The PDK used here is IHP SG13G2 with a modified .lib file: the timing, capacitance and power values were changed, while the .lef, .gds and wire RC files are unchanged. All results below are for the modified .lib, and differ from what the original PDK gives.

`src/rtl/reg_wb_if.sv`:
```
// Write-back arbiter bus: source request lanes, register-file write port and
// the forwarding lookup (fwd_* is only meaningful when built with WB_FWD_EN).
interface reg_wb_if #(
  parameter int NUM_SRC = 4,
  parameter int DATA_W  = 32,
  parameter int ADDR_W  = 5,
  parameter int CNT_W   = 16
);
  logic [NUM_SRC-1:0]        src_valid;
  logic [NUM_SRC-1:0]        src_ready;
  logic [NUM_SRC*ADDR_W-1:0] src_addr;
  logic [NUM_SRC*DATA_W-1:0] src_data;
  logic                      wb_stall;
  logic                      wr_en;
  logic [ADDR_W-1:0]         wr_addr;
  logic [DATA_W-1:0]         wr_data;
  logic [CNT_W-1:0]          wr_count;
  logic [ADDR_W-1:0]         fwd_addr;
  logic                      fwd_hit;
  logic [DATA_W-1:0]         fwd_data;

  modport master (
    output src_valid, src_addr, src_data, wb_stall, fwd_addr,
    input  src_ready, wr_en, wr_addr, wr_data, wr_count, fwd_hit, fwd_data
  );
  modport slave (
    input  src_valid, src_addr, src_data, wb_stall, fwd_addr,
    output src_ready, wr_en, wr_addr, wr_data, wr_count, fwd_hit, fwd_data
  );
endinterface

```
`src/rtl/reg_wb_arbiter.sv`:
```
// Round-robin write-back arbiter feeding one registered register-file write port.
// Define WB_FWD_EN to build the last-write history and the fwd_* lookup.
module reg_wb_arbiter #(
  parameter int NUM_SRC = 4,
  parameter int DATA_W  = 32,
  parameter int ADDR_W  = 5,
  parameter int CNT_W   = 16
) (
  input logic      clk,
  input logic      reset,
  reg_wb_if.slave  bus
);
  localparam int PTR_W = (NUM_SRC > 1) ? $clog2(NUM_SRC) : 1;

  logic [NUM_SRC-1:0][ADDR_W-1:0] addr_a;
  logic [NUM_SRC-1:0][DATA_W-1:0] data_a;
  logic [PTR_W-1:0]               rr_ptr, gidx;
  logic [NUM_SRC-1:0]             gnt;
  logic                           found, accept;
  logic                           wr_en_q;
  logic [ADDR_W-1:0]              wr_addr_q;
  logic [DATA_W-1:0]              wr_data_q;
  logic [CNT_W-1:0]               wr_count_q;

  assign addr_a = bus.src_addr;
  assign data_a = bus.src_data;

  function automatic logic [PTR_W-1:0] wrap_idx(input logic [PTR_W-1:0] base, input int k);
    int s;
    s = int'(base) + k;
    if (s >= NUM_SRC) s = s - NUM_SRC;
    return PTR_W'(s);
  endfunction

  // Scan from rr_ptr upward (mod NUM_SRC); first valid source wins.
  always_comb begin
    found = 1'b0;
    gidx  = '0;
    if (!reset && !bus.wb_stall) begin
      for (int k = 0; k < NUM_SRC; k++) begin
        if (!found && bus.src_valid[wrap_idx(rr_ptr, k)]) begin
          found = 1'b1;
          gidx  = wrap_idx(rr_ptr, k);
        end
      end
    end
    gnt = found ? (NUM_SRC'(1) << gidx) : '0;
  end

  assign bus.src_ready = gnt;
  assign accept        = |(bus.src_valid & gnt);

  always_ff @(posedge clk) begin
    if (reset) begin
      wr_en_q    <= 1'b0;
      wr_addr_q  <= '0;
      wr_data_q  <= '0;
      wr_count_q <= '0;
      rr_ptr     <= '0;
    end else begin
      wr_en_q <= accept;
      if (accept) begin
        wr_addr_q  <= addr_a[gidx];
        wr_data_q  <= data_a[gidx];
        wr_count_q <= wr_count_q + 1'b1;
        rr_ptr     <= (gidx == PTR_W'(NUM_SRC - 1)) ? '0 : gidx + 1'b1;
      end
    end
  end

  assign bus.wr_en    = wr_en_q;
  assign bus.wr_addr  = wr_addr_q;
  assign bus.wr_data  = wr_data_q;
  assign bus.wr_count = wr_count_q;

`ifdef WB_FWD_EN
  logic              hist_valid;
  logic [ADDR_W-1:0] hist_addr;
  logic [DATA_W-1:0] hist_data;

  // History trails the write port by one edge, so it holds what the
  // register file committed most recently.
  always_ff @(posedge clk) begin
    if (reset) begin
      hist_valid <= 1'b0;
      hist_addr  <= '0;
      hist_data  <= '0;
    end else if (wr_en_q) begin
      hist_valid <= 1'b1;
      hist_addr  <= wr_addr_q;
      hist_data  <= wr_data_q;
    end
  end

  always_comb begin
    bus.fwd_hit  = 1'b0;
    bus.fwd_data = '0;
    if (wr_en_q && wr_addr_q == bus.fwd_addr) begin
      bus.fwd_hit  = 1'b1;
      bus.fwd_data = wr_data_q;
    end else if (hist_valid && hist_addr == bus.fwd_addr) begin
      bus.fwd_hit  = 1'b1;
      bus.fwd_data = hist_data;
    end
  end
`else
  logic unused_fwd_addr;
  assign unused_fwd_addr = ^bus.fwd_addr;
  assign bus.fwd_hit     = 1'b0;
  assign bus.fwd_data    = '0;
`endif
endmodule

```
`src/flat_wrapper.sv`:
```
// flat-port wrapper written by rule: the top's interface ports become plain ports
module reg_wb_arbiter_flat 
#(
  parameter int NUM_SRC = 4,
  parameter int DATA_W  = 32,
  parameter int ADDR_W  = 5,
  parameter int CNT_W   = 16
)
  (clk, reset, bus_src_valid, bus_src_addr, bus_src_data, bus_wb_stall, bus_fwd_addr, bus_src_ready, bus_wr_en, bus_wr_addr, bus_wr_data, bus_wr_count, bus_fwd_hit, bus_fwd_data);
  reg_wb_if #(.NUM_SRC(NUM_SRC), .DATA_W(DATA_W), .ADDR_W(ADDR_W), .CNT_W(CNT_W)) bus_i ();
  input logic clk;
  input logic reset;
  input wire logic [$bits(bus_i.src_valid)-1:0] bus_src_valid;
  input wire logic [$bits(bus_i.src_addr)-1:0] bus_src_addr;
  input wire logic [$bits(bus_i.src_data)-1:0] bus_src_data;
  input wire logic [$bits(bus_i.wb_stall)-1:0] bus_wb_stall;
  input wire logic [$bits(bus_i.fwd_addr)-1:0] bus_fwd_addr;
  output wire logic [$bits(bus_i.src_ready)-1:0] bus_src_ready;
  output wire logic [$bits(bus_i.wr_en)-1:0] bus_wr_en;
  output wire logic [$bits(bus_i.wr_addr)-1:0] bus_wr_addr;
  output wire logic [$bits(bus_i.wr_data)-1:0] bus_wr_data;
  output wire logic [$bits(bus_i.wr_count)-1:0] bus_wr_count;
  output wire logic [$bits(bus_i.fwd_hit)-1:0] bus_fwd_hit;
  output wire logic [$bits(bus_i.fwd_data)-1:0] bus_fwd_data;
  assign bus_i.src_valid = bus_src_valid;
  assign bus_i.src_addr = bus_src_addr;
  assign bus_i.src_data = bus_src_data;
  assign bus_i.wb_stall = bus_wb_stall;
  assign bus_i.fwd_addr = bus_fwd_addr;
  assign bus_src_ready = bus_i.src_ready;
  assign bus_wr_en = bus_i.wr_en;
  assign bus_wr_addr = bus_i.wr_addr;
  assign bus_wr_data = bus_i.wr_data;
  assign bus_wr_count = bus_i.wr_count;
  assign bus_fwd_hit = bus_i.fwd_hit;
  assign bus_fwd_data = bus_i.fwd_data;
  reg_wb_arbiter #(.NUM_SRC(NUM_SRC), .DATA_W(DATA_W), .ADDR_W(ADDR_W), .CNT_W(CNT_W)) u_core (.clk(clk), .reset(reset), .bus(bus_i));
endmodule
```
`config.mk`:
```
export PLATFORM = ihp-sg13g2
export DESIGN_NAME = reg_wb_arbiter_flat
export DESIGN_NICKNAME = d
export VERILOG_FILES = /design/src/rtl/reg_wb_if.sv /design/src/rtl/reg_wb_arbiter.sv /design/src/flat_wrapper.sv
export SDC_FILE = /design/constraint.sdc
export NUM_CORES = 1
export LEC_CHECK = 0
export ABC_AREA = 1
export BUFFER_PORTS_ARGS = -buffer_cell sg13g2_buf_2
export CAP_MARGIN = 20
export CORE_MARGIN = 25
export CORE_UTILIZATION = 50
export DETAILED_ROUTE_END_ITERATION = 10
export LIB_FILES = /design/modified/sg13g2_stdcell_typ_1p20V_25C.lib
export PLACE_DENSITY_LB_ADDON = 0.3
export SYNTH_ARGS = -nofsm -noshare
export SYNTH_HDL_FRONTEND = slang
export SYNTH_SLANG_ARGS = --single-unit
```
`constraint.sdc`:
```
create_clock -name clk -period 2.8 [get_ports clk]
set_input_delay 0.42 -clock clk [delete_from_list [all_inputs] [get_ports clk]]
set_output_delay 0.42 -clock clk [all_outputs]
set_load 0.05 [all_outputs]
```
`ihp-sg13g2_excerpts/config.mk`:
```
# Some lines of ihp-sg13g2/config.mk
# A value set with ?= is a default, which the design's own settings replace.
export DONT_USE_CELLS += \
sg13g2_lgcp_1 \
sg13g2_sighold \
sg13g2_slgcp_1 \
sg13g2_dfrbp_2
export CORE_MARGIN ?= 17.5
export PLACE_DENSITY ?= 0.65
export MIN_ROUTING_LAYER    ?= Metal2
export MAX_ROUTING_LAYER    ?= Metal5
```
`ihp-sg13g2_excerpts/tech.lef`:
```
# Some lines of ihp-sg13g2/lef/sg13g2_tech.lef
LAYER Metal2
  TYPE ROUTING ;
  DIRECTION VERTICAL ;
  PITCH 0.48 ;
  WIDTH 0.20 ;
END Metal2
LAYER Metal3
  TYPE ROUTING ;
  DIRECTION HORIZONTAL ;
  PITCH 0.42 ;
  WIDTH 0.20 ;
END Metal3
LAYER Metal4
  TYPE ROUTING ;
  DIRECTION VERTICAL ;
  PITCH 0.48 ;
  WIDTH 0.20 ;
END Metal4
LAYER Metal5
  TYPE ROUTING ;
  DIRECTION HORIZONTAL ;
  PITCH 0.42 ;
  WIDTH 0.20 ;
END Metal5
# Some lines of ihp-sg13g2/lef/sg13g2_stdcell.lef
SITE CoreSite
  CLASS CORE ;
  SIZE 0.48 BY 3.78 ;
END CoreSite
```
`ihp-sg13g2_excerpts/setRC.tcl`:
```
# Some lines of ihp-sg13g2/setRC.tcl
# kohm/um and pF/um, for estimates until the routed wires are extracted.
set_layer_rc -layer Metal2 -resistance 2.53519E-03 -capacitance 1.69121E-04
set_layer_rc -layer Metal3 -resistance 1.54329E-03 -capacitance 1.82832E-04
set_layer_rc -layer Metal4 -resistance 6.31424E-04 -capacitance 1.66454E-04
set_layer_rc -layer Metal5 -resistance 6.84051E-04 -capacitance 8.57431E-05
set_wire_rc -signal -resistance 2.07259E-03 -capacitance 1.73072E-04
set_wire_rc -clock -resistance 2.48603E-03 -capacitance 1.44812E-04
```
`ihp-sg13g2_excerpts/modified/cells.lib`:
```
/* modified .lib: these are not the original PDK's values */
/* Excerpt of the modified library that the flow read. It holds, for a selection of cell families,
   the type with the most instances after synthesis (run 1). Some cells of the worst setup path
   after layout (run 1) are included. Some of that path's arcs have their delay table, with only the
   index points near the path's slews and loads. Further tables are examples, with their first few
   index points only. Other cells, attributes and tables are omitted. */
/* /design/modified/sg13g2_stdcell_typ_1p20V_25C.lib (modified) */
library (sg13g2_stdcell_typ_1p20V_25C) {
  delay_model : table_lookup;
  capacitive_load_unit (1,pf);
  leakage_power_unit : "1pW";
  time_unit : "1ns";
  voltage_unit : "1V";
  nom_voltage : 1.2;
  power_lut_template (POWER_7x7ds1) {
    variable_1 : input_transition_time;
    variable_2 : total_output_net_capacitance;
  }
  lu_table_template (TIMING_DELAY_7x7ds1) {
    variable_1 : input_net_transition;
    variable_2 : total_output_net_capacitance;
  }
  power_lut_template (passive_POWER_7x1ds1) {
    variable_1 : input_transition_time;
  }
  cell (sg13g2_a21oi_1) {
    area : 9.072;
    cell_leakage_power : 59.528;
    pin (Y) {
      direction : "output";
      function : "!((A1*A2)+B1)";
      timing () {
        related_pin : "A1";
        timing_sense : negative_unate;
        timing_type : combinational;
        cell_rise (TIMING_DELAY_7x7ds1) {
          index_1 ("0.0186, 0.0966, 0.174");
          index_2 ("0.001, 0.0234");
          values ( \
            "0.0445647, 0.169768", \
            "0.0690154, 0.200604", \
            "0.0823998, 0.226529" \
          );
        }
      }
    }
    pin (A1) {
      direction : "input";
      capacitance : 0.00346601;
      rise_capacitance : 0.00343381;
      fall_capacitance : 0.00349821;
    }
    pin (A2) {
      direction : "input";
      capacitance : 0.00350691;
      rise_capacitance : 0.00356019;
      fall_capacitance : 0.00345363;
    }
    pin (B1) {
      direction : "input";
      capacitance : 0.00331003;
      rise_capacitance : 0.00339112;
      fall_capacitance : 0.00322896;
    }
  }
  cell (sg13g2_and3_1) {
    area : 12.7008;
    cell_leakage_power : 67.4645;
    pin (X) {
      direction : "output";
      function : "(A*B*C)";
      timing () {
        related_pin : "A";
        timing_sense : positive_unate;
        timing_type : combinational;
        cell_rise (TIMING_DELAY_7x7ds1) {
          index_1 ("0.0186, 0.0966, 0.174");
          index_2 ("0.001, 0.0234");
          values ( \
            "0.0890014, 0.163853", \
            "0.120483, 0.19584", \
            "0.143401, 0.220277" \
          );
        }
      }
    }
    pin (A) {
      direction : "input";
      capacitance : 0.00243429;
      rise_capacitance : 0.00242746;
      fall_capacitance : 0.00244112;
    }
    pin (B) {
      direction : "input";
      capacitance : 0.00241383;
      rise_capacitance : 0.00245427;
      fall_capacitance : 0.0023734;
    }
    pin (C) {
      direction : "input";
      capacitance : 0.00242158;
      rise_capacitance : 0.00247355;
      fall_capacitance : 0.00236962;
    }
  }
  cell (sg13g2_buf_1) {
    area : 7.2576;
    cell_leakage_power : 76.1187;
    pin (X) {
      direction : "output";
      function : "A";
    }
    pin (A) {
      direction : "input";
      capacitance : 0.00319138;
      rise_capacitance : 0.00323275;
      fall_capacitance : 0.00315001;
    }
  }
  cell (sg13g2_buf_2) {
    area : 9.072;
    pin (X) {
      direction : "output";
      function : "A";
      timing () {
        related_pin : "A";
        timing_sense : positive_unate;
        timing_type : combinational;
        cell_rise (TIMING_DELAY_7x7ds1) {
          index_1 ("0.0966, 0.174, 0.3294");
          index_2 ("0.001, 0.0468, 0.078");
          values ( \
            "0.111275, 0.19602, 0.248044", \
            "0.140102, 0.226611, 0.278713", \
            "0.181822, 0.273363, 0.324618" \
          );
        }
      }
    }
    pin (A) {
      direction : "input";
      capacitance : 0.00369316;
      rise_capacitance : 0.00375483;
      fall_capacitance : 0.00363148;
    }
  }
  cell (sg13g2_dfrbpq_1) {
    area : 48.9888;
    cell_leakage_power : 316.52;
    pin (Q) {
      direction : "output";
      function : "IQ";
      timing () {
        related_pin : "CLK";
        timing_sense : non_unate;
        timing_type : rising_edge;
        cell_rise (TIMING_DELAY_7x7ds1) {
          index_1 ("0.0186, 0.0966");
          index_2 ("0.001, 0.0234, 0.039");
          values ( \
            "0.139118, 0.197185, 0.235736", \
            "0.172556, 0.231135, 0.269789" \
          );
        }
      }
    }
    pin (CLK) {
      direction : "input";
      capacitance : 0.0034344;
      rise_capacitance : 0.00368199;
      fall_capacitance : 0.00314555;
      internal_power () {
        rise_power (passive_POWER_7x1ds1) {
          index_1 ("0.0186, 0.0966");
          values ( \
            "0.0132562, 0.0127926" \
          );
        }
      }
    }
    pin (D) {
      direction : "input";
      capacitance : 0.00176033;
      rise_capacitance : 0.00174782;
      fall_capacitance : 0.00177285;
    }
    pin (RESET_B) {
      direction : "input";
      capacitance : 0.00630746;
      rise_capacitance : 0.00631977;
      fall_capacitance : 0.00629719;
    }
    ff (IQ,IQN) {
      clear : "RESET_B'";
      clocked_on : "CLK";
      next_state : "D";
    }
  }
  cell (sg13g2_inv_1) {
    area : 5.4432;
    cell_leakage_power : 25.2013;
    pin (Y) {
      direction : "output";
      function : "!(A)";
      timing () {
        related_pin : "A";
        timing_sense : negative_unate;
        timing_type : combinational;
        cell_fall (TIMING_DELAY_7x7ds1) {
          index_1 ("0.0966, 0.174");
          index_2 ("0.001, 0.0234");
          values ( \
            "0.0503989, 0.14967", \
            "0.0640166, 0.192907" \
          );
        }
      }
    }
    pin (A) {
      direction : "input";
      capacitance : 0.00306817;
      rise_capacitance : 0.00312354;
      fall_capacitance : 0.00301281;
    }
  }
  cell (sg13g2_nand2_1) {
    area : 7.2576;
    cell_leakage_power : 29.2484;
    pin (Y) {
      direction : "output";
      function : "!(A*B)";
      internal_power () {
        related_pin : "B";
        rise_power (POWER_7x7ds1) {
          index_1 ("0.0186, 0.0966, 0.174");
          index_2 ("0.001, 0.0234, 0.039");
          values ( \
            "0.00237851, 0.00255841, 0.00252831", \
            "0.00219249, 0.00239242, 0.00239876", \
            "0.00233435, 0.00231723, 0.00236247" \
          );
        }
      }
    }
    pin (A) {
      direction : "input";
      capacitance : 0.00366513;
      rise_capacitance : 0.0037181;
      fall_capacitance : 0.00361216;
    }
    pin (B) {
      direction : "input";
      capacitance : 0.00378221;
      rise_capacitance : 0.00393196;
      fall_capacitance : 0.00363245;
    }
  }
  cell (sg13g2_nand2_2) {
    area : 10.8864;
    pin (Y) {
      direction : "output";
      function : "!(A*B)";
      timing () {
        related_pin : "B";
        timing_sense : negative_unate;
        timing_type : combinational;
        cell_fall (TIMING_DELAY_7x7ds1) {
          index_1 ("0.0186, 0.0966, 0.174");
          index_2 ("0.001, 0.0468");
          values ( \
            "0.0285088, 0.113207", \
            "0.0487522, 0.14463", \
            "0.0601174, 0.171448" \
          );
        }
      }
    }
    pin (A) {
      direction : "input";
      capacitance : 0.00710136;
      rise_capacitance : 0.00721896;
      fall_capacitance : 0.00698377;
    }
    pin (B) {
      direction : "input";
      capacitance : 0.00725568;
      rise_capacitance : 0.00755943;
      fall_capacitance : 0.00695192;
    }
  }
  cell (sg13g2_nor2_2) {
    area : 10.8864;
    pin (Y) {
      direction : "output";
      function : "!(A+B)";
      timing () {
        related_pin : "B";
        timing_sense : negative_unate;
        timing_type : combinational;
        cell_rise (TIMING_DELAY_7x7ds1) {
          index_1 ("0.174, 0.3294");
          index_2 ("0.039, 0.0648");
          values ( \
            "0.223046, 0.304299", \
            "0.280021, 0.371985" \
          );
        }
      }
    }
    pin (A) {
      direction : "input";
      capacitance : 0.00731218;
      rise_capacitance : 0.00725458;
      fall_capacitance : 0.00736979;
    }
    pin (B) {
      direction : "input";
      capacitance : 0.00706144;
      rise_capacitance : 0.00724641;
      fall_capacitance : 0.00687646;
    }
  }
  cell (sg13g2_nor2b_1) {
    area : 9.072;
    cell_leakage_power : 69.0367;
    pin (Y) {
      direction : "output";
      function : "!(A+!B_N)";
    }
    pin (A) {
      direction : "input";
      capacitance : 0.00368358;
      rise_capacitance : 0.0037767;
      fall_capacitance : 0.00359047;
    }
    pin (B_N) {
      direction : "input";
      capacitance : 0.00285507;
      rise_capacitance : 0.00289312;
      fall_capacitance : 0.00281703;
    }
  }
  cell (sg13g2_o21ai_1) {
    area : 9.072;
    cell_leakage_power : 63.32;
    pin (Y) {
      direction : "output";
      function : "!((A1+A2)*B1)";
      timing () {
        related_pin : "A2";
        timing_sense : negative_unate;
        timing_type : combinational;
        cell_rise (TIMING_DELAY_7x7ds1) {
          index_1 ("0.0186, 0.0966");
          index_2 ("0.001, 0.0234, 0.039");
          values ( \
            "0.046787, 0.173091, 0.258989", \
            "0.0703179, 0.201594, 0.287773" \
          );
        }
      }
      internal_power () {
        related_pin : "B1";
        rise_power (POWER_7x7ds1) {
          index_1 ("0.0186, 0.0966, 0.174");
          index_2 ("0.001, 0.0234");
          values ( \
            "0.00160531, 0.00209212", \
            "0.00145993, 0.00186839", \
            "0.00160048, 0.00173127" \
          );
        }
      }
    }
    pin (A1) {
      direction : "input";
      capacitance : 0.0032704;
      rise_capacitance : 0.00336025;
      fall_capacitance : 0.00318055;
    }
    pin (A2) {
      direction : "input";
      capacitance : 0.00324038;
      rise_capacitance : 0.00342171;
      fall_capacitance : 0.00305905;
    }
    pin (B1) {
      direction : "input";
      capacitance : 0.00311334;
      rise_capacitance : 0.00320063;
      fall_capacitance : 0.00302605;
    }
  }
  cell (sg13g2_tiehi) {
    area : 7.2576;
    cell_leakage_power : 31.3557;
    pin (L_HI) {
      direction : "output";
      function : "1";
    }
  }
  cell (sg13g2_xnor2_1) {
    area : 14.5152;
    cell_leakage_power : 155.814;
    pin (Y) {
      direction : "output";
      function : "!(A^B)";
      timing () {
        related_pin : "A";
        timing_sense : non_unate;
        timing_type : combinational;
        cell_rise (TIMING_DELAY_7x7ds1) {
          index_1 ("0.0186, 0.0966, 0.174");
          index_2 ("0.001, 0.0234, 0.039");
          values ( \
            "0.0397092, 0.136083, 0.201733", \
            "0.0598146, 0.159566, 0.225482", \
            "0.0723045, 0.179848, 0.246333" \
          );
        }
      }
    }
    pin (A) {
      direction : "input";
      capacitance : 0.00618397;
      rise_capacitance : 0.00622048;
      fall_capacitance : 0.00614746;
    }
    pin (B) {
      direction : "input";
      capacitance : 0.00559714;
      rise_capacitance : 0.00562057;
      fall_capacitance : 0.00557371;
    }
  }
}
```
# results with the modified .lib
# == Cells and area after synthesis (run 1), for the excerpt's cell types ==
# synth_cell_usage
cell_type,count,total_area_um2
inv_1,124,675.0
nand2_1,108,783.8
o21ai_1,85,771.1
a21oi_1,60,544.3
dfrbpq_1,56,2743.4
buf_1,46,333.8
nor2b_1,25,226.8
nand2_2,9,98.0
buf_2,7,63.5
xnor2_1,4,58.1
and3_1,3,38.1
nor2_2,2,21.8
tiehi,1,7.3
other types (15),88,1023.3
total,618,7388.2

# == Slew, load and delay along the final worst setup path (run 1) ==
# With extracted wires. A load is pins plus wire; the timer also models wire resistance, so a delay can differ from the table's value at that load.
# layout_path_start
path_type,register -> output
launch_clock_arrival_ns,0.3117
# layout_path_arcs
cell_type,arc,edge_in_out,input_wire_delay_ns,input_slew_ns,fanout,load_pF,cell_delay_ns
dfrbpq_1,CLK -> Q,rise -> rise,0.0000,0.0662,3,0.0161,0.1988
buf_1,A -> X,rise -> rise,0.0001,0.0655,7,0.0388,0.2128
nand2_1,A -> Y,rise -> fall,0.0002,0.1944,1,0.0054,0.0811
o21ai_1,B1 -> Y,fall -> rise,0.0000,0.0594,3,0.0187,0.0862
inv_1,A -> Y,rise -> fall,0.0004,0.1736,2,0.0118,0.1262
nand2b_1,B -> Y,fall -> rise,0.0001,0.0919,2,0.0137,0.0819
nand2_2,B -> Y,rise -> fall,0.0001,0.0668,2,0.0106,0.0601
o21ai_1,A2 -> Y,fall -> rise,0.0001,0.0399,1,0.0055,0.0787
o21ai_1,A2 -> Y,rise -> fall,0.0000,0.0721,5,0.0406,0.1830
nor2_2,B -> Y,fall -> rise,0.0003,0.2020,8,0.0463,0.2565
buf_2,A -> X,rise -> rise,0.0009,0.2323,1,0.0556,0.2581
# layout_path_end
arrival_time_ns,1.9386
required_ns,2.3800
path_slack_ns,0.4414

# results with the modified .lib
==> results of run 1 <==
[state kept, by name, indices dropped and copies added, names as in the netlist]
name                 flops
u_core.bus.wr_addr       5
u_core.bus.wr_count     16
u_core.bus.wr_data      32
u_core.bus.wr_en         1
u_core.rr_ptr            2
[final cells by class]
class	count	area, um^2	area share [%]
flip-flops and latches	56	2740	28.2
repair buffers	255	2240	23.0
tie cells	89	646	6.63
multi-input cells	365	3230	33.2
clock buffers	9	131	1.34
inverters	130	744	7.64
[metal layers]
metal	share of wire [%]	wire, um	vias up
Metal5	0	0	-
Metal4	3.7	812	0
Metal3	41	8960	126
Metal2	55	12000	1937
Metal1	-	-	2413
[through the flow]
stage	util, %	area, um^2
after floorplan	-	8020
after global placement	67.8	9610
after detailed placement	67.8	9610
after CTS	68.7	9740
after global routing	68.7	9740
final	68.7	9740
[cell usage in the layout, fill, tap and decap left out, types with 2 or more instances in the layout]
master	count
sg13g2_buf_4	9
sg13g2_o21ai_1	85
sg13g2_inv_4	4
sg13g2_nor3_1	2
sg13g2_nand2_1	108
sg13g2_dfrbpq_1	56
sg13g2_nor2_1	10
sg13g2_nor2b_1	25
sg13g2_xor2_1	2
sg13g2_nand3_1	34
sg13g2_buf_2	214
sg13g2_xnor2_1	4
sg13g2_nand4_1	3
sg13g2_a21o_1	15
sg13g2_tielo	33
sg13g2_nor2_2	2
sg13g2_nand2_2	9
sg13g2_a21oi_1	60
sg13g2_tiehi	56
sg13g2_inv_1	124
sg13g2_buf_1	41
sg13g2_and3_1	3
[power by group]
group          total (mW)  switching [mW]  internal [mW]
clock network       0.278           0.190         0.0878
registers            1.43          0.0296           1.40
logic               0.651           0.465          0.186
total                2.35           0.684           1.67
[tightest hold or removal path, delay by kind of cell (launching register included)]
family          cells  cell delay [ns]
flops               1             0.18
compound gates      2             0.10
[path summary, 6_finish.rpt]
check	start	to	depth (start not counted)
worst min-delay path	u_core.bus.wr_data[30]	u_core.bus.wr_data[30]	2
worst max-delay path	u_core.rr_ptr[0]	bus_src_ready[3]	10
worst min register to register	u_core.bus.wr_data[30]	u_core.bus.wr_data[30]	2
worst max register to register	u_core.rr_ptr[0]	u_core.bus.wr_data[5]	14
[cell families (layout without fill, tap and decap cells)]
group / after synthesis / after routing / share of synthesized area (%)
AND/OR/NAND/NOR: 199 / 199 / 22.2
flip-flops: 56 / 56 / 37.1
buffers and inverters: 195 / 394 / 18.9
XOR/XNOR: 6 / 6 / 1.18
AO/OA/AOI/OAI: 160 / 160 / 20.4
other: 2 / 89 / 0.196
==> run summary, run 1 <==
The power density of the placed cells came out at 242 nW/um^2. The leakage power is 181 nW. The upper clock frequency limit came out at 0.424 GHz. The final route contains 4476 vias.

The worst slew margin relative to its limit came out at a little under nine tenths. The detailed-route vias per instance came out at around 5.0. The post-synthesis instance area came out at 7390 um^2. The number of warnings reported in the yosys synthesis log is 1. The filler cells instantiated in the layout total 764. CTS built an H-tree with a depth of 3. The critical path in this run is classified as flop to output pin. The congestion estimate from routability-driven global placement came to 0.589.

Cells with a size suffix above 1 make up between 20% and 30% of the layout. The initial antenna violation count came out at 0. Entering global routing, the biggest net connects 9 pins. Once detail routing completed, the nets flagged for antenna violations numbered 0. The busiest layer in global routing is Metal2. The tightest hold path in the finished design has a slack of 0.296 ns. In the post-synthesis netlist, the biggest area contributors are sg13g2_dfrbpq_1 (37%), sg13g2_nand2_1 (11%), sg13g2_o21ai_1 (10%), sg13g2_inv_1 (9.1%), sg13g2_a21oi_1 (7.4%). The top-area cell type share of the netlist area is between 30% and 40%. The net count of the finished layout is about 1100. 0 antenna diodes ended up in the layout. At the worst endpoint, the required time is 2.38 ns. In this design, the critical path's most frequently occurring cell is sg13g2_o21ai_1. The run finished with clean final reports. The area of the core region came out at 14200 um^2. The total clock buffers created by CTS is 9. The max-fanout violation count was 0. Of all cell types, the one taking the most synthesized area is sg13g2_dfrbpq_1. The Metal4 track demand over resource in global routing came out at 0.108%. The arrival time of data at the critical path endpoint came out at 1.94 ns. The die covers just under 30000 um^2. The largest fanout of any net on the critical path came out at 8. The class of the worst hold path is flop to flop.

The worst setup path is launched from a flop. The DRC violations left came out at 0. For this design, the CTS-stage hold fixing added 0 buffers. The via count of the first global-routing pass is roughly 4500.

In this run the tool buffered the top-level ports with 212 buffer cells. The number of max-slew violations in the final report is 0. For this run, the total global-route usage over all layers was measured as 9.77%.

Among all stages on the critical path, the largest delay is contributed by sg13g2_nor2_2. For this run, the detailed router's first-pass iteration total came to 4. Global routing used 25.7% of the available Metal2 tracks. The number of non-filler instances in the completed layout is 904. The routed wire length per instance is 24.1 um. The effective utilization at floorplan came out at between 50% and 60%. The minimum period implied by the final worst setup slack is 2.36 ns.

The critical path goes through buf_1 -> nand2_1 -> o21ai_1 -> inv_1 -> nand2b_1 -> nand2_2 -> o21ai_1 -> o21ai_1 -> nor2_2 -> buf_2. The maximum buffer depth of the clock tree is 2. The CTS tree is done. Setup violations remaining at the end of the flow were counted as 0. Summed over all layers, the global routing overflow is 0. Synthesis produced a netlist whose cell count is 618. The number of failing hold endpoints at the final stage came to 0.

The final critical path takes up 84.2% of the cycle. The pre-CTS worst setup slack is 0.494 ns. The max-cap violation count is 0. The critical path contains buffers and inverters numbering 3 combined. The mean instance size in the synthesized netlist is 12.0 um^2.

The die is ~170 um wide. The area growth from synthesis to layout came out at 31.8%. For this design, the sink count on the clock tree is 56. The worst setup path is captured at an output pin.

The number of design-rule violations left by the first detailed-router iteration came out at 307. The die height is 172 um. In this run the clock root is driven by a sg13g2_buf_4. The family with the most delay on the worst path is buffers and inverters. The clock skew came out at around 0.010 ns.

The worst setup margin is 0.441 ns. The most used flip-flop cell after synthesis is sg13g2_dfrbpq_1. The insertion delay to the later sink of the worst-skew pair came out at 0.32 ns.

The total negative slack came out at 0 ns. The Metal3 capacity usage during global routing came out at ~15%. The number of placed instances, taps included is 895. By instance count, the leading cell after synthesis is sg13g2_inv_1.

In this run, synthesis produced a sequential element count of 56. Setup repair after global routing left no endpoint under its margin. Wires add up to between 20000 and 25000 um. The CTS clock-pin slew for the worst setup and hold paths came out at about 0.070 ns. The peak supply drop is between 4000 and 5000 uV.

The largest stage delay on the critical path came out at between 0.2 and 0.3 ns. The number of setup buffers added after CTS is 0. The count of instances resized after the clock tree is built is 0.

The number of tapcells is 0. Setup slack on the worst reg-to-reg path comes out at 0.61 ns. The detailed placement HPWL came out at 19200 um. The count of unique library cells instantiated by Yosys came out at 28. The number of standard-cell rows in the floorplan came out at 31. The slew of the pin with the lowest slew margin came out at 0.348 ns. The I/O pin total came out at between 200 and 300. The commonest cells after synthesis are sg13g2_inv_1 (124), sg13g2_nand2_1 (108), sg13g2_o21ai_1 (85), sg13g2_a21oi_1 (60), sg13g2_dfrbpq_1 (56). The power consumption is 2.35 mW. The part of the Yosys area used for sequential elements came out at 37.1%.

The first global-routing pass estimated approximately 32000 um of wire.
(Power assumes the default switching activity.)
==> run 2, diff against run 1 <==
--- a/config.mk
+++ b/config.mk
@@ -9,7 +9,7 @@
 export BUFFER_PORTS_ARGS = -buffer_cell sg13g2_buf_2
 export CAP_MARGIN = 20
 export CORE_MARGIN = 25
-export CORE_UTILIZATION = 50
+export CORE_UTILIZATION = 43
 export DETAILED_ROUTE_END_ITERATION = 10
 export LIB_FILES = /design/modified/sg13g2_stdcell_typ_1p20V_25C.lib
 export PLACE_DENSITY_LB_ADDON = 0.3
==> constraint.sdc (replaced) <==
create_clock -name clk -period 2.1 [get_ports clk]
set_input_delay 0.315 -clock clk [delete_from_list [all_inputs] [get_ports clk]]
set_output_delay 0.315 -clock clk [all_outputs]
set_load 0.05 [all_outputs]
# results with the modified .lib
==> run 2 against run 1 <==
Clock power grew 40%. Critical endpoint unchanged. Highest routed layer is now Metal5. Critical path depth stayed put. Sequential power is 33% higher. Largest cell class unchanged.
==> run summary, run 2 (synthesis results as in run 1) <==
The power consumption is 3.18 mW (+35%). The via count of the first global-routing pass is 4445 (-0.67%). The worst register-to-register path ends at u_core.bus.wr_data[31].

The worst setup path is of the flop to output pin kind. The arrival time of data at the critical path endpoint is 1.72 ns (-0.22 ns). The worst setup margin is 0.0614 ns (-0.380 ns).

The upper clock frequency limit came out at 0.491 GHz. Traced cell by cell, the critical path runs through buf_2 -> o21ai_1 -> inv_1 -> nand2b_1 -> nand2_2 -> o21ai_1 -> o21ai_1 -> buf_2 -> nor2_2 -> buf_8. The peak supply drop came to 6340 uV (+33%). The CTS clock-pin slew for the worst setup and hold paths came out at 0.07 ns (about the same). The worst hold path belongs to the class primary input to flop. The total placed instance area came to 9710 um^2 (+1.1%). The die span in x came to 181 um (+5.5%). The die height is 181 um (+5.5%).

The master of the slowest instance on the critical path is sg13g2_dfrbpq_2. The data required time of the worst path came to 1.78 ns (-0.60 ns). The effective utilization at floorplan came out at 44.0% (-8.1 points). The number of standard-cell rows in the floorplan is 34 (+9.7%). STA classifies the critical path endpoint as an output pin. The path depth of the worst reg2reg path is 15 (+1).

The first-pass iteration count of the detailed router came out at 4 (unchanged). The final non-filler cell area came out at 9990 um^2 (+2.6%). The worst slew margin relative to its limit is 89.1% (+3.0 points). The final count of negative-setup-slack endpoints is 0 (unchanged). The slew of the pin with the lowest slew margin came out at 0.273 ns (-0.0748 ns). The maximum number of pins on one net before global-route repair came out at 9 (unchanged). The clock skew is 0.0110 ns (+0.000675 ns). The final RePlAce weighted congestion came out at 0.582 (-1.2%). In this design, the critical path's most frequently occurring cell is sg13g2_o21ai_1.

The max-cap violation count is 0 (unchanged). The largest fanout of any net on the critical path is 6 (-2). The final core area utilization is 59.5% (-9.2 points).

The global-route wire length before repair came out at 31600 um (-0.27%). The count of port buffers added during placement is 212 (unchanged). The number of buffers inserted for hold repair after clock tree synthesis was 0 (unchanged). The number of design-rule violations left by the first detailed-router iteration is 202 (-34%). The top cell types in the final layout, fill and taps aside, are sg13g2_buf_2 (222), sg13g2_inv_1 (123), sg13g2_nand2_1 (108). The power density of the placed cells came out at 319 nW/um^2 (+32%). The area of the core region is 16800 um^2 (+18%).

The aggregate global routing overflow is 0 (unchanged). The timing endpoint of the critical path is bus_src_ready[3]. The commonest non-fill, non-tap cell in the layout is sg13g2_buf_2. Setup repair after global routing could not meet its margin everywhere. The leakage power was 255 nW (+41%). The number of max-slew violations in the final report came out at 0 (unchanged). The net count of the finished layout came out at 1084 (+1.7%). In this run the worst setup path begins at u_core.rr_ptr[0]. The detailed-route vias per instance came out at 4.72 (-4.8%). The initial antenna violation count is 0 (unchanged). The insertion delay to the later sink of the worst-skew pair came to 0.32 ns (about the same). The number of tapcells came out at 0 (unchanged). The minimum period implied by the final worst setup slack is 2.04 ns. The largest stage delay on the critical path is 0.21 ns (-0.05 ns).

The total wire length after detailed routing came out at 21600 um (-0.84%). The detailed placement HPWL is 18500 um (-3.9%). On the critical path the largest part of the delay comes from buffers and inverters. The register-to-register path setup slack came out at 0.17 ns (-0.44 ns). The via count of the routed design is 4348 (-2.9%). The flip-flop count of the largest register after layout is 32 (unchanged).

The buffering stage count on the worst path with inverters included came out at 4 (+1). The max-fanout violation count is 0 (unchanged). The worst setup path is launched from a flop.

The number of inserted diodes is 0 (unchanged). The number of cells on the critical path came out at 10 (unchanged). The total die area came out at 32800 um^2 (+11%). The maximum buffer depth of the clock tree was 2 (unchanged).

The worst register-to-register path begins at u_core.rr_ptr[0]. The total negative slack is 0 ns (unchanged). The number of failing hold endpoints at the final stage is 0 (unchanged).

The total clock buffers created by CTS came out at 9 (unchanged). The level count of the clock H-tree is 3 (unchanged). The total track usage is 8.63% (-1.1 points). Dividing the final minimum period by the clock period gives 97.1%. The fraction of layout instances using a drive strength above 1 came out at 28.4% (+1.6 points). The DRC violations left is 0 (unchanged). TritonCTS built the clock tree. The sink count of the clock tree came to 56 (unchanged). The run finished with clean final reports. The area growth from synthesis to layout is 35.2%. Clock tree synthesis selected as its root buffer the cell sg13g2_buf_4.

The I/O pin total was 251 (unchanged). The pre-CTS worst setup slack came out at 0.144 ns (-0.351 ns). The remaining antenna violation count after routing is 0 (unchanged). The routed wire length per instance is 23.4 um (-2.8%).
[run 2: worst min-delay path by stage]
stage                            from                       to  cells past startpoint
2_1_floorplan        u_core.rr_ptr[1]         u_core.rr_ptr[1]                      2
3_3_place_gp   u_core.bus.wr_data[11]   u_core.bus.wr_data[11]                      2
3_5_place_dp   u_core.bus.wr_data[22]   u_core.bus.wr_data[22]                      2
4_1_cts                         reset  u_core.bus.wr_count[14]                      2
5_1_grt                         reset  u_core.bus.wr_count[13]                      2
6_report                        reset  u_core.bus.wr_count[14]                      2
[run 2: routing by layer]
layer	up-vias	wire (um)	global-route usage [%]	part of all wire [%]
Metal3	67	9540	13.9	44
Metal4	2	433	0	2.0
Metal5	-	4	0	0.019
Metal1	2449	-	-	-
Metal2	1830	11600	21.5	54
[run 2: stage by stage]
stage	instances	hold slack (ns)
2_1_floorplan	705	0.301
3_3_place_gp	903	0.279
3_5_place_dp	903	0.280
4_1_cts	919	0.182
5_1_grt	922	0.173
6_report	922	0.193
[run 2: report_power, final]
group | switching (mW) | internal (mW)
clock network | 0.271 | 0.117
registers | 0.0407 | 1.86
logic | 0.622 | 0.272
total | 0.933 | 2.25
[run 2: area by class of cell]
cell class                 instances  area (um^2)
tie                               89          646
clock buffer                       9          131
inverter                         130          746
sequential                        56         2750
multi-input combinational        365         3240
timing repair buffer             273         2490
fill                            1041         6790
[run 2: repair_timing]
| item | in CTS | in global routing |
|---|---|---|
| setup buffers | 7 | 3 |
| endpoints found under the setup margin | 4 | 33 |
| cloned | 0 | 0 |
| gates resized for setup | 2 | 13 |
| pin swaps | 1 | 3 |
==> run 3, diff against run 2 <==
--- a/config.mk
+++ b/config.mk
@@ -11,6 +11,7 @@
 export CORE_MARGIN = 25
 export CORE_UTILIZATION = 43
 export DETAILED_ROUTE_END_ITERATION = 10
+export GPL_TIMING_DRIVEN = 0
 export LIB_FILES = /design/modified/sg13g2_stdcell_typ_1p20V_25C.lib
 export PLACE_DENSITY_LB_ADDON = 0.3
 export SYNTH_ARGS = -nofsm -noshare
# results with the modified .lib
==> run 3 against run 2 <==
Die area did not move. Setup slack worse by 0.046 ns. Critical path depth up 3. Critical endpoint is now bus_src_ready[2]. Largest cell class is now non-clock buffers. Largest power group unchanged. Highest routed layer is now Metal4.
==> run summary, run 3 (synthesis results as in run 1) <==
The total track usage came out at 9.22% (+0.59 points). Setup repair after global routing could not meet its margin everywhere. The net switching power is 0.984 mW (+5.4%). The area of the core region is 16800 um^2 (unchanged). The insertion delay to the later sink of the worst-skew pair is 0.32 ns (about the same).

The portion of total power attributed to the clock network came out at 11.5% (-0.7 points). In the layout the commonest cells are sg13g2_buf_2 (223), sg13g2_inv_1 (121), sg13g2_nand2_1 (105). The total clock buffers created by CTS is 9 (unchanged).

The number of placed instances, taps included is 947 (+4.9%). The total negative slack is 0 ns (unchanged). The final core area utilization is 64.8% (+5.3 points).

The count of port buffers added during placement was 211 (-0.47%). The total placed instance area came out at 10200 um^2 (+4.6%). The arrival time of data at the critical path endpoint is 1.77 ns (+0.05 ns). The final non-filler cell area is 10900 um^2 (+8.8%).

The largest fanout of any net on the critical path came out at 8 (+2). The die height came out at 181 um (unchanged). The effective utilization at floorplan is 44.0% (unchanged). The most frequent cell on the critical path is sg13g2_buf_16. The register-to-register path setup slack is 0.17 ns (about the same). The total die area came out at 32800 um^2 (unchanged).

The routed length on Metal2 came out at 12500 um (+7.2%). The remaining antenna violation count after routing is 0 (unchanged). The worst register-to-register path begins at u_core.rr_ptr[0]. The detailed placement HPWL was 19700 um (+6.7%). The path depth of the worst reg2reg path is 17 (+2). The flow ran to the end, and the final reports show no timing, DRC or antenna violations. The peak supply drop came out at 5570 uV (-12%). The number of design-rule violations left by the first detailed-router iteration is 253 (+25%). The upper clock frequency limit is 0.480 GHz (-2.2%). The data required time of the worst path is 1.78 ns (about the same).

The total wire length after detailed routing came out at 23400 um (+8.2%). The internal power came out at 2.34 mW (+4.0%). The master of the slowest instance on the critical path is sg13g2_dfrbpq_2. The critical path startpoint is u_core.rr_ptr[0].

The flip-flop count of the largest register after layout came out at 32 (unchanged). The initial antenna violation count is 0 (unchanged). The die span in x came to 181 um (unchanged). The aggregate global routing overflow came out at 0 (unchanged).

The share of power burned in registers came out at 57.2% (-2.5 points). The maximum buffer depth of the clock tree is 2 (unchanged). The max-fanout violation count came out at 0 (unchanged). The sum of Metal4 wire segment lengths after detailed routing came to 805 um (+86%). The global-route wire length before repair came to 33800 um (+6.9%).

The number of failing hold endpoints at the final stage was 0 (unchanged). The timing endpoint of the critical path is bus_src_ready[2]. The final RePlAce weighted congestion came out at 0.597 (+2.6%). TritonCTS built the clock tree. The final count of negative-setup-slack endpoints came out at 0 (unchanged).

The endpoint kind of the worst setup timing path is an output pin. The clock skew came out at 0.0121 ns (+0.00105 ns). The net count of the finished layout is 1139 (+5.1%). The via count of the routed design is 4731 (+8.8%). The largest stage delay on the critical path came to 0.20 ns (about the same). The number of inserted diodes is 0 (unchanged). The type of origin of the critical path is a flop. The fraction of layout instances using a drive strength above 1 was 29.2% (+0.75 points). The I/O pin total was 251 (unchanged). The sink count of the clock tree came out at 56 (unchanged). The DRC violations left is 0 (unchanged). The leakage power came out at 239 nW (-6.2%). The worst slew margin relative to its limit was 90.4% (+1.3 points).

The first-pass iteration count of the detailed router came out at 4 (unchanged). The Metal3 wire length was 10100 um (+6.1%). The worst hold path belongs to the class primary input to flop. The area growth from synthesis to layout came out at 47.2%. The via count of the first global-routing pass is 4660 (+4.8%). The max-cap violation count came out at 0 (unchanged). The detailed-route vias per instance came out at 4.84 (+2.7%). The number of standard-cell rows in the floorplan is 34 (unchanged). The number of max-slew violations in the final report is 0 (unchanged).

The routed wire length per instance was 23.9 um (+2.1%). The final period utilization is 99.3% (+2.2 points). The number of non-filler instances in the completed layout came out at 977 (+6.0%). The minimum period implied by the final worst setup slack is 2.08 ns (+0.0462 ns). The combinational share of power came to 31.3% (+3.2 points). The commonest non-fill, non-tap cell in the layout is sg13g2_buf_2.

The number of tapcells is 0 (unchanged). The level count of the clock H-tree is 3 (unchanged). The critical path in this run is classified as flop to output pin. The tree is rooted in a sg13g2_buf_4. Traced cell by cell, the critical path runs through buf_16 -> o21ai_1 -> buf_1 -> nand4_1 -> inv_1 -> o21ai_1 -> buf_8 -> inv_8 -> nand2_2 -> buf_8 -> buf_16 -> inv_8 -> buf_16.

In this run the critical register-to-register path is captured at u_core.bus.wr_data[13]. The power density of the placed cells came out at 306 nW/um^2 (-4.1%). The slew of the pin with the lowest slew margin came out at 0.240 ns (-0.0334 ns). The CTS clock-pin slew for the worst setup and hold paths is 0.07 ns (about the same). The maximum number of pins on one net before global-route repair is 9 (unchanged). The worst slack on hold paths was 0.207 ns (+0.0137 ns). The share of total power consumed by net switching came out at 29.6% (+0.27 points).
run 3: changes by cell type in the layout (fill, tap and decap cells not counted), sizes merged:
cell | previous run | this run
buf | 282 | 337
run 3: worst min path at each step:
| stage | startpoint | to | cells after the start |
|---|---|---|---|
| after global placement | u_core.bus.wr_data[18] | u_core.bus.wr_data[18] | 2 |
| after floorplan | u_core.rr_ptr[1] | u_core.rr_ptr[1] | 2 |
| after detailed placement | u_core.bus.wr_data[20] | u_core.bus.wr_data[20] | 2 |
| after global routing | reset | u_core.rr_ptr[0] | 2 |
| final | reset | u_core.rr_ptr[0] | 2 |
| after CTS | reset | u_core.bus.wr_count[13] | 2 |
run 3: stage by stage:
stage / setup slack, ns / power (mW)
after global placement: -0.0489 / 2.82
after global routing: -0.103 / 3.47
after floorplan: 0.285 / 2.57
after CTS: -0.0459 / 3.31
final: 0.0152 / 3.32
after detailed placement: -0.659 / 2.86
run 3: layout make-up:
type / instances / area, um^2
Fill cell: 975 / 5910
Multi-Input combinational cell: 365 / 3260
Sequential cell: 56 / 2750
Timing Repair Buffer: 268 / 2690
Clock buffer: 9 / 131
Tie cell: 89 / 646
Buffer: 60 / 619
Inverter: 130 / 782
run 3: repair_timing:
item / 4_1_cts / 5_1_grt
endpoints found under the setup margin: 40 / 38
resized for setup: 52 / 21
pin swaps: 10 / 5
hold buffers: 0 / 0
setup buffers: 17 / 10
run 3: critical path: cells and delay by family (launching register included):
| kind | cells | cell delay [ns] |
|---|---|---|
| buf+inv | 9 | 0.83 |
| simple gates | 2 | 0.18 |
| compound gates | 2 | 0.26 |
| flops | 1 | 0.20 |
run 3: power by group through the flow:
stage	clock network (mW)	registers, mW	logic (mW)
2_1_floorplan	0	2.07	0.499
3_3_place_gp	0	1.93	0.893
3_5_place_dp	0	1.93	0.927
4_1_cts	0.401	1.90	1.01
5_1_grt	0.434	1.90	1.13
6_report	0.381	1.90	1.04
run 3: metal layers:
metal	share of wire (%)	track usage, %
Metal2	53	23.2
Metal3	43	14.4
Metal4	3.4	0.268
Metal5	0	0
